$ cat src/rtl/iter_divider.sv
// Multi-cycle radix-2 restoring divider for RV32M DIV/DIVU/REM/REMU.
// Define ITER_DIVIDER_EARLY_OUT_EN to finish in one cycle when |dividend| < |divisor|.
module iter_divider #(
    parameter int XLEN = 32
) (
    input  logic            clk_i,
    input  logic            rst_i,
    input  logic            start_i,
    input  logic [1:0]      op_i,
    input  logic [XLEN-1:0] Data_1_i,
    input  logic [XLEN-1:0] Data_2_i,
    input  logic            flush_i,
    output logic            busy_o,
    output logic            done_o,
    output logic [XLEN-1:0] Data_o
);

    localparam int CNT_W = $clog2(XLEN);

    typedef enum logic [1:0] {S_IDLE, S_CALC, S_FIX, S_DONE} state_t;

    state_t           state, state_nxt;
    logic [CNT_W-1:0] count;
    logic [XLEN-1:0]  rem_q, quo_q, dvs_q;
    logic             is_rem_q, neg_quo_q, neg_rem_q;

    logic            is_signed, sign1, sign2;
    logic [XLEN-1:0] mag1, mag2;
    logic            div_zero, overflow, early_out, short_path, accept;
    logic [XLEN-1:0] short_result;
    logic [XLEN:0]   rem_sh, trial;
    logic            trial_ok;
    logic [XLEN-1:0] quo_fix, rem_fix, fix_result;

    assign is_signed = ~op_i[0];
    assign sign1     = is_signed & Data_1_i[XLEN-1];
    assign sign2     = is_signed & Data_2_i[XLEN-1];
    assign mag1      = sign1 ? -Data_1_i : Data_1_i;
    assign mag2      = sign2 ? -Data_2_i : Data_2_i;
    assign div_zero  = (Data_2_i == '0);
    assign overflow  = is_signed && (Data_1_i == {1'b1, {(XLEN-1){1'b0}}}) && (&Data_2_i);

`ifdef ITER_DIVIDER_EARLY_OUT_EN
    assign early_out = !div_zero && (mag1 < mag2);
`else
    assign early_out = 1'b0;
`endif

    assign short_path = div_zero | overflow | early_out;
    assign accept     = (state == S_IDLE) && start_i && !flush_i;

    // One-cycle answers: x/0 gives all ones and x, overflow gives MIN and 0,
    // early-out gives 0 and the untouched dividend.
    always_comb begin
        if (div_zero)
            short_result = op_i[1] ? Data_1_i : '1;
        else if (overflow)
            short_result = op_i[1] ? '0 : {1'b1, {(XLEN-1){1'b0}}};
        else
            short_result = op_i[1] ? Data_1_i : '0;
    end

    // The partial remainder is always below the divisor, so its shifted form
    // fits in XLEN+1 bits and the trial sign bit is the borrow.
    assign rem_sh   = {rem_q, quo_q[XLEN-1]};
    assign trial    = rem_sh - {1'b0, dvs_q};
    assign trial_ok = ~trial[XLEN];

    assign quo_fix    = neg_quo_q ? -quo_q : quo_q;
    assign rem_fix    = neg_rem_q ? -rem_q : rem_q;
    assign fix_result = is_rem_q ? rem_fix : quo_fix;

    always_ff @(posedge clk_i or negedge rst_i) begin
        if (!rst_i)
            state <= S_IDLE;
        else
            state <= state_nxt;
    end

    // NOTE: state_nxt is defaulted before the case so no path leaves it unassigned (no latch).
    always_comb begin
        state_nxt = state;
        case (state)
            S_IDLE: if (accept) state_nxt = short_path ? S_DONE : S_CALC;
            S_CALC: begin
                if (flush_i)
                    state_nxt = S_IDLE;
                else if (count == '0)
                    state_nxt = S_FIX;
            end
            S_FIX:   state_nxt = flush_i ? S_IDLE : S_DONE;
            S_DONE:  state_nxt = S_IDLE;
            default: state_nxt = S_IDLE;
        endcase
    end

    // NOTE: registers use non-blocking assignments so every flop samples pre-edge values.
    always_ff @(posedge clk_i or negedge rst_i) begin
        if (!rst_i) begin
            count     <= '0;
            rem_q     <= '0;
            quo_q     <= '0;
            dvs_q     <= '0;
            is_rem_q  <= 1'b0;
            neg_quo_q <= 1'b0;
            neg_rem_q <= 1'b0;
            Data_o    <= '0;
        end else begin
            if (accept) begin
                count     <= CNT_W'(XLEN - 1);
                rem_q     <= '0;
                quo_q     <= mag1;
                dvs_q     <= mag2;
                is_rem_q  <= op_i[1];
                neg_quo_q <= sign1 ^ sign2;
                neg_rem_q <= sign1;
                if (short_path)
                    Data_o <= short_result;
            end else if (state == S_CALC) begin
                rem_q <= trial_ok ? trial[XLEN-1:0] : rem_sh[XLEN-1:0];
                quo_q <= {quo_q[XLEN-2:0], trial_ok};
                count <= count - 1'b1;
            end else if (state == S_FIX && !flush_i) begin
                Data_o <= fix_result;
            end
        end
    end

    assign busy_o = (state != S_IDLE);
    assign done_o = (state == S_DONE);

endmodule

$ cat config.mk
export PLATFORM = asap7
export DESIGN_NAME = iter_divider
export DESIGN_NICKNAME = d
export VERILOG_FILES = /design/src/rtl/iter_divider.sv
export SDC_FILE = /design/constraint.sdc
export NUM_CORES = 1
export LEC_CHECK = 0
export BUFFER_PORTS_ARGS = -buffer_cell BUFx3_ASAP7_75t_R
export CAP_MARGIN = 15
export CORE_AREA = 1 1 25.6 25.8
export CORNER = TC
export DETAILED_ROUTE_END_ITERATION = 12
export DIE_AREA = 0 0 26.6 26.8
export PLACE_DENSITY = 0.59
export SLEW_MARGIN = 10
export SYNTH_ARGS = -nofsm -noshare
export SYNTH_HDL_FRONTEND = slang
export SYNTH_SLANG_ARGS = --single-unit
$ cat constraint.sdc
# times in ps, capacitances in fF
create_clock -name clk_i -period 575 [get_ports clk_i]
set_clock_uncertainty 5 [all_clocks]
set_input_delay 86.25 -clock clk_i [delete_from_list [all_inputs] [get_ports clk_i]]
set_output_delay 86.25 -clock clk_i [all_outputs]
set_load 1 [all_outputs]
==> impl_metrics.ini, run 1 <==
[outcome]
status = finished clean

[timing]
drv_slew = 0
finalSetupViolCount = 0
worstMarginPinSlew_ps = 238
finalHoldViolCount = 0
rsz0062_at_grt = no
max_clock_freq_mhz = 1900
relSlewSlack = 0.256
setup_ws_ps = 48.7
min_period_ps = 526
setup_tns_ps = 0
period_share = 0.915

[die]
start_util = 0.298
fp.dieH_um = 26.8
rows = 91
fp.dieW_um = 26.6
die_area_um2 = 713
fp.coreArea_um2 = 604
io_pins = 104

[global_routing]
first_global_vias = 11900
grt_max_degree = 81
grtUsageTotal = 0.0754
grt_pass1_wl_um = 6780
overflow = 0

[setup_path]
critPathLaunchType = flip-flop
required_ps = 628
cp-end-kind = flip-flop
crit_path_max_fanout = 11
criticalPathCategory = flip-flop to flip-flop
critPathArrivalTime_ps = 579
reg2reg_depth = 13

[logic_synthesis]
ys.flop_type = DFFASRHQNx1
synth_area_um2 = 180
synth-seq-cells = 138
synth_warnings = 1
syn_avg_cell_area_um2 = 0.134
synth.yosys.seq_area_share = 0.291
synthCells = 1341
synth_cell_types = 38
async_flop_share = 1.00

[final_layout]
nFillCells = 2842
syn2layout_area_growth_pct = 13.1
nets = 1614
n_antenna_cell = 0
final_cell_mix = 138 x DFFASRHQNx1, 138 x TIEHIx1, 132 x AO21x1
drive_above_1_share = 0.395

[clock_tree]
max-clock-path-buffers = 2
insertion_delay_ps = 82
root_buffer = BUFx8
cts_resized = 0
clkSinkCount = 138
cts-hold-fix-buffers = 0
htreeDepth = 4
cts_made_buffers = 17
cts_tree = built
cts_setup_buffers = 0
path_clk_slew_ps = 12

[place]
gp_congestion = 0.565
pre_cts_slack_ps = 13.0
hpwlAfterDp_um = 3470
io_buffers = 103

[route]
first_pass_iters = 4
num_vias = 13800
wl_um = 4530
drtAntennaViolNets = 0
remaining_drc_errors = 0
vias_per_cell = 7.93
wl_per_cell_um = 2.61
drt-initial-drc-count = 348

[flow_run]
max_cap_viol_count = 0

[hold_path]
worstHoldPathType = input port to flip-flop
min_path_cells = 2

[power_and_ir_drop]
p_per_area_mw_per_mm2 = 8440
leakage_nw = 153
irDropWorstVdd_v = 0.00316
-- sequential cells by signal, indices dropped and copies added (netlist names), 2 cells and up --
signal and flops:
Data_o 32, count 5, dvs_q 32, quo_q 32, rem_q 32, state 2
-- cells in the mapped netlist (3+ instances only) --
| cell | n | area, µm² |
|---|---|---|
| DFFASRHQNx1 | 138 | 52.3 |
| AO21x1 | 132 | 11.5 |
| XNOR2x2 | 117 | 18.8 |
| AND2x2 | 103 | 9.01 |
| INVx1 | 89 | 3.89 |
| OA21x2 | 86 | 8.78 |
| BUFx2 | 82 | 5.98 |
| NAND2x1 | 79 | 6.91 |
| AND3x1 | 68 | 5.95 |
| XOR2x2 | 68 | 10.9 |
| OR3x1 | 46 | 4.02 |
| AOI22x1 | 45 | 6.56 |
| AO32x1 | 38 | 4.43 |
| OAI22x1 | 31 | 4.52 |
| OAI21x1 | 26 | 3.03 |
| OR2x2 | 25 | 2.19 |
| MAJx2 | 19 | 2.49 |
| AND4x1 | 18 | 1.84 |
| OA211x2 | 18 | 2.10 |
| AOI21x1 | 16 | 1.87 |
| NOR2x1 | 12 | 1.05 |
| AO221x1 | 11 | 1.60 |
| AO22x1 | 11 | 1.44 |
| OR4x1 | 10 | 1.02 |
| AND5x1 | 9 | 1.05 |
| AOI211x1 | 8 | 1.40 |
| BUFx3 | 7 | 0.612 |
| AO222x2 | 6 | 1.05 |
| OR5x1 | 6 | 0.700 |
| AO211x2 | 4 | 0.933 |
| NAND3x1 | 4 | 0.642 |
| NOR3x1 | 3 | 0.481 |
-- cell families after synthesis --
logic type,count (synthesis),synth area share
AOI/OAI and AO/OA,435,0.277
buffers and inverters,178,0.0582
adders and majority gates,20,0.0150
other,1,0.000243
and+or+nand+nor,384,0.194
DFF,138,0.291
xor gates and xnor gates,185,0.165
-- where the power goes --
part / internal [W] / total [W] / switching, W
combinational: 0.000507 / 0.000916 / 0.000409
sequential: 0.000327 / 0.000442 / 0.000115
clock: 0.000238 / 0.000361 / 0.000123
-- per-layer routing --
metal | global-route usage | routed length, µm | up-vias
M7 | 0 | 0 | -
M6 | 0 | 0 | 0
M5 | 0.0131 | 72 | 0
M4 | 0.0201 | 454 | 55
M3 | 0.134 | 2010 | 830
M2 | 0.203 | 1990 | 7848
M1 | - | - | 5029
-- stage by stage --
stage | hold slack [ps] | instance area [µm²] | total power, W | cells | utilization
6_report | 16.6 | 204 | 0.00172 | 1735 | 0.337
5_1_grt | 12.7 | 204 | 0.00178 | 1735 | 0.337
4_1_cts | 14.2 | 204 | 0.00172 | 1735 | 0.337
3_5_place_dp | 52.0 | 197 | 0.00136 | 1706 | 0.326
3_3_place_gp | 52.0 | 197 | 0.00135 | 1706 | 0.326
2_1_floorplan | 50.2 | 186 | 0.00124 | 1478 | -
-- area by class of cell --
cell class | count | area [µm²] | share of cell area
inverter | 89 | 3.89 | 0.0191
tie | 138 | 6.04 | 0.0296
sequential | 138 | 52.3 | 0.257
timing repair buffer | 135 | 12.2 | 0.0598
tap | 182 | 5.31 | 0.0261
multi-input combinational | 1024 | 117 | 0.575
clock inverter | 1 | 0.0729 | 0.000358
clock buffer | 28 | 6.68 | 0.0328
-- critical path, cell delays in order, from the launching register on --
cell and delay (ps):
DFFASRHQNx1 67, INVx1 25, NAND2x1 16, FAx1 31
INVx1 17, MAJx2 31, MAJx2 29, AO221x1 43
AO21x1 41, AO21x1 32, AOI211x1 71, NOR2x1 33
XNOR2x2 34, AO32x1 23
-- worst paths after layout --
path | start | to | slack, ps
worst max-delay path | dvs_q[0] | rem_q[7] | 49
worst min-delay path | flush_i | state[0] | 17
worst max register to register | dvs_q[0] | rem_q[7] | 49
worst min register to register | Data_o[0] | Data_o[0] | 52
max in group asynchronous | rst_i | dvs_q[29] | 376
min in group asynchronous | rst_i | Data_o[4] | 34
(Power assumes the default switching activity.)
==> inputs of run 2 (changes only) <==
Settings changed: PLACE_DENSITY 0.59 to 0.45.
==> impl_metrics.ini, run 2 (synthesis gave the netlist of run 1 again) <==
[setup_path]
reg2reg_depth = 14
criticalPathCategory = flip-flop to flip-flop
r2r_slack_ps = 63
rr_startpoint = dvs_q[0]
cp-end-kind = flip-flop
critPathLaunchType = flip-flop
startpoint = dvs_q[0]
required_ps = 632
reg2reg_to = rem_q[23]
crit_path_max_fanout = 25
critPathArrivalTime_ps = 569

[die]
die_area_um2 = 713
fp.dieH_um = 26.8
fp.coreArea_um2 = 604
io_pins = 104
fp.dieW_um = 26.6
rows = 91
start_util = 0.298

[timing]
hold-worst-slack_ps = 14.9
drv_slew = 0
finalSetupViolCount = 0
relSlewSlack = 0.280
rsz0062_at_grt = no
max_clock_freq_mhz = 1950
worstMarginPinSlew_ps = 230
min_period_ps = 512
finalHoldViolCount = 0
period_share = 0.890
setup_tns_ps = 0

[global_routing]
grt_pass1_wl_um = 7190
grt_max_degree = 61
grtUsageTotal = 0.0817
overflow = 0
first_global_vias = 12200

[place]
dpl.cell_count = 1710
io_buffers = 103
gp_congestion = 0.553
hpwlAfterDp_um = 3640

[hold_path]
hp-start = flush_i
whs_endpoint = state[0]
min_path_cells = 2
worstHoldPathType = input port to flip-flop

[final_layout]
fin_cells = 1742
drive_above_1_share = 0.397
syn2layout_area_growth_pct = 13.4
nets = 1618
final_cell_mix = 138 x DFFASRHQNx1, 138 x TIEHIx1, 135 x BUFx3
n_antenna_cell = 0
nFillCells = 2977

[clock_tree]
root_buffer = BUFx8
cts-hold-fix-buffers = 0
cts_setup_buffers = 0
clkSinkCount = 138
htreeDepth = 4
insertion_delay_ps = 87
cts_made_buffers = 17
max-clock-path-buffers = 2
path_clk_slew_ps = 13
cts_resized = 0
cts_tree = built

[route]
first_pass_iters = 4
drtAntennaViolNets = 0
remaining_drc_errors = 0
wl_per_cell_um = 2.78
wl_m2_um = 2230
vias_per_cell = 7.83
num_vias = 13600
route.m4.wl_um = 292
wl_um = 4840
wl_m3_um = 2240
drt-initial-drc-count = 275

[flow_run]
max_cap_viol_count = 0

[power_and_ir_drop]
p_per_area_mw_per_mm2 = 8530
irDropWorstVdd_v = 0.00298
leakage_nw = 154

[outcome]
status = finished clean
==> run 2: changes by cell type in the layout (fill, tap and decap cells not counted), sizes merged <==
| cell | previous run | this run |
|---|---|---|
| BUF | 163 | 162 |
| INV | 90 | 98 |
==> run 2: cell type report <==
| type | instances | area (µm²) | area share |
|---|---|---|---|
| Multi-Input combinational cell | 1024 | 117 | 0.574 |
| Sequential cell | 138 | 52.3 | 0.256 |
| Tie cell | 138 | 6.04 | 0.0296 |
| Timing Repair Buffer | 139 | 12.3 | 0.0605 |
| Clock inverter | 9 | 0.729 | 0.00357 |
| Inverter | 89 | 3.89 | 0.0191 |
| Tap cell | 182 | 5.31 | 0.0260 |
| Clock buffer | 23 | 6.31 | 0.0309 |
==> run 2: worst max path at each step <==
| stage | endpoint | slack [ps] | cells after the start |
|---|---|---|---|
| after floorplan | Data_o[10] | 26 | 11 |
| after global placement | Data_o[27] | 13 | 12 |
| after detailed placement | Data_o[28] | 8 | 12 |
| after CTS | rem_q[23] | 60 | 14 |
| after global routing | rem_q[28] | 46 | 13 |
| final | rem_q[23] | 63 | 14 |
==> run 2: worst max-delay path, stage by stage (launching register included) <==
cell and delay (ps):
DFFASRHQNx1 68, INVx1 25, NAND2x1 16, FAx1 32
INVx1 18, MAJx2 31, MAJx2 30, AO221x1 34
AO21x1 36, AO21x1 33, AO211x2 57, BUFx3 47
OA21x2 29, OA21x2 18, NOR2x1 11
==> run 2: metal layers <==
metal  up-vias  GRT usage  share of wire
M7           -          0              0
M6           0          0              0
M5           2     0.0177          0.017
M4          68     0.0212          0.060
M3         565      0.152           0.46
M2        7971      0.210           0.46
M1        5040          -              -
==> run 2: through the flow <==
| step | cell area [µm²] | utilization | total power [W] | setup WS (ps) |
|---|---|---|---|---|
| final | 204 | 0.338 | 0.00174 | 63.3 |
| after floorplan | 186 | - | 0.00124 | 25.6 |
| after global routing | 204 | 0.338 | 0.00181 | 46.2 |
| after global placement | 197 | 0.327 | 0.00137 | 13.1 |
| after detailed placement | 197 | 0.327 | 0.00137 | 7.93 |
| after CTS | 204 | 0.338 | 0.00175 | 60.2 |
==> run 2: power by group <==
part           internal (W)  total (W)  switching [W]
Sequential         0.000327   0.000437       0.000110
Combinational      0.000512   0.000930       0.000418
Clock              0.000236   0.000374       0.000138
Total               0.00107    0.00174       0.000666
==> inputs of run 3 (changes only) <==
Settings changed: BUFFER_PORTS_ARGS -buffer_cell BUFx3_ASAP7_75t_R to -buffer_cell BUFx2_ASAP7_75t_R.
==> impl_metrics.ini, run 3 (synthesis gave the netlist of run 1 again) <==
[die]
fp.dieW_um = 26.6
io_pins = 104
start_util = 0.298
rows = 91
die_area_um2 = 713
fp.dieH_um = 26.8
fp.coreArea_um2 = 604

[clock_tree]
cts_made_buffers = 17
root_buffer = BUFx8
cts-hold-fix-buffers = 0
cts_tree = built
cts_setup_buffers = 0
clkSinkCount = 138
insertion_delay_ps = 82
htreeDepth = 4
path_clk_slew_ps = 12
cts_resized = 0
max-clock-path-buffers = 2

[power_and_ir_drop]
pwr-share-clk = 0.226
irDropWorstVdd_v = 0.00284
p_per_area_mw_per_mm2 = 8640
p_sw_frac = 0.378
p_int_w = 0.00110
leakage_nw = 152
p_sw_w = 0.000666
seq_power_share = 0.249
comb_power_share = 0.525

[timing]
hold-worst-slack_ps = 11.5
finalHoldViolCount = 0
period_share = 0.886
rsz0062_at_grt = no
relSlewSlack = 0.166
max_clock_freq_mhz = 1960
min_period_ps = 509
drv_slew = 0
finalSetupViolCount = 0
worstMarginPinSlew_ps = 267
setup_ws_ps = 65.6

[global_routing]
overflow = 0
grt_max_degree = 102
first_global_vias = 12100
grtUsageTotal = 0.0814
grt_pass1_wl_um = 7120

[place]
dpl_cell_area_um2 = 196
hpwlAfterDp_um = 3660
dpl.cell_count = 1715
gp_congestion = 0.554
io_buffers = 103
pre_cts_slack_ps = -0.523

[route]
wl_per_cell_um = 2.76
highest_layer = M5
drtAntennaViolNets = 0
wl_m2_um = 2190
route.m4.wl_um = 308
num_vias = 13500
first_pass_iters = 4
wl_um = 4820
wl_m3_um = 2240
remaining_drc_errors = 0
drt-initial-drc-count = 235
vias_per_cell = 7.74

[setup_path]
startpoint = dvs_q[0]
critPathArrivalTime_ps = 564
criticalPathCategory = flip-flop to flip-flop
required_ps = 629
rr_startpoint = dvs_q[0]
reg2reg_depth = 14
crit_path_max_fanout = 25
cp-end-kind = flip-flop
critPathLaunchType = flip-flop

[final_layout]
regArea_um2 = 52.3
final_cell_mix = 138 x DFFASRHQNx1, 138 x TIEHIx1, 132 x AO21x1
multi_input_area_um2 = 117
n_antenna_cell = 0
drive_above_1_share = 0.399
fin_cells = 1747
nFillCells = 3024
final_core_util = 0.338
syn2layout_area_growth_pct = 13.2
stdcell_area_um2 = 204
nets = 1623

[outcome]
status = finished clean

[hold_path]
worstHoldPathType = input port to asynchronous set/reset pin

[flow_run]
max_cap_viol_count = 0
## run 3: changes by cell type in the layout (fill, tap and decap cells not counted), sizes merged
cell	previous run	this run
BUF	162	170
INV	98	95
## run 3: final cells by class
class	count	share of cell area
multi-input combinational	1024	0.575
sequential	138	0.257
timing repair buffer	144	0.0566
clock buffer	26	0.0346
tie	138	0.0296
tap	182	0.0260
inverter	89	0.0191
clock inverter	6	0.00257
## run 3: path summary, 6_finish.rpt
path                         endpoint  slack [ps]
max                         rem_q[23]          66
min                        Data_o[10]          12
max reg2reg                 rem_q[23]          66
min reg2reg                Data_o[25]          52
max in group asynchronous   rem_q[22]         397
min in group clk_i           state[0]          19
## run 3: power by group through the flow
stage / clock network (W) / logic (W) / registers (W)
5_1_grt: 0.000415 / 0.000969 / 0.000446
6_report: 0.000399 / 0.000924 / 0.000439
3_5_place_dp: 0 / 0.000925 / 0.000443
3_3_place_gp: 0 / 0.000924 / 0.000443
2_1_floorplan: 0 / 0.000834 / 0.000401
4_1_cts: 0.000404 / 0.000927 / 0.000439
## run 3: per-layer routing
metal | track usage | vias to the layer above
M1 | - | 5050
M4 | 0.0210 | 62
M5 | 0.0194 | 0
M6 | 0 | 0
M7 | 0 | -
M3 | 0.152 | 555
M2 | 0.206 | 7862
## run 3: through the flow
stage                     total power (W)  setup TNS [ps]
final                             0.00176               0
after global routing              0.00183               0
after CTS                         0.00177               0
after detailed placement          0.00137          -0.935
after global placement            0.00137               0
after floorplan                   0.00124               0
## run 3: critical path, cell delays in order, from the launching register on
cell,delay [ps]
DFFASRHQNx1,68
INVx1,24
NAND2x1,16
FAx1,33
INVx1,17
MAJx2,30
MAJx2,30
AO221x1,34
AO21x1,35
AO21x1,33
AO211x2,56
BUFx3,47
OA21x2,29
OA21x2,18
NOR2x1,11
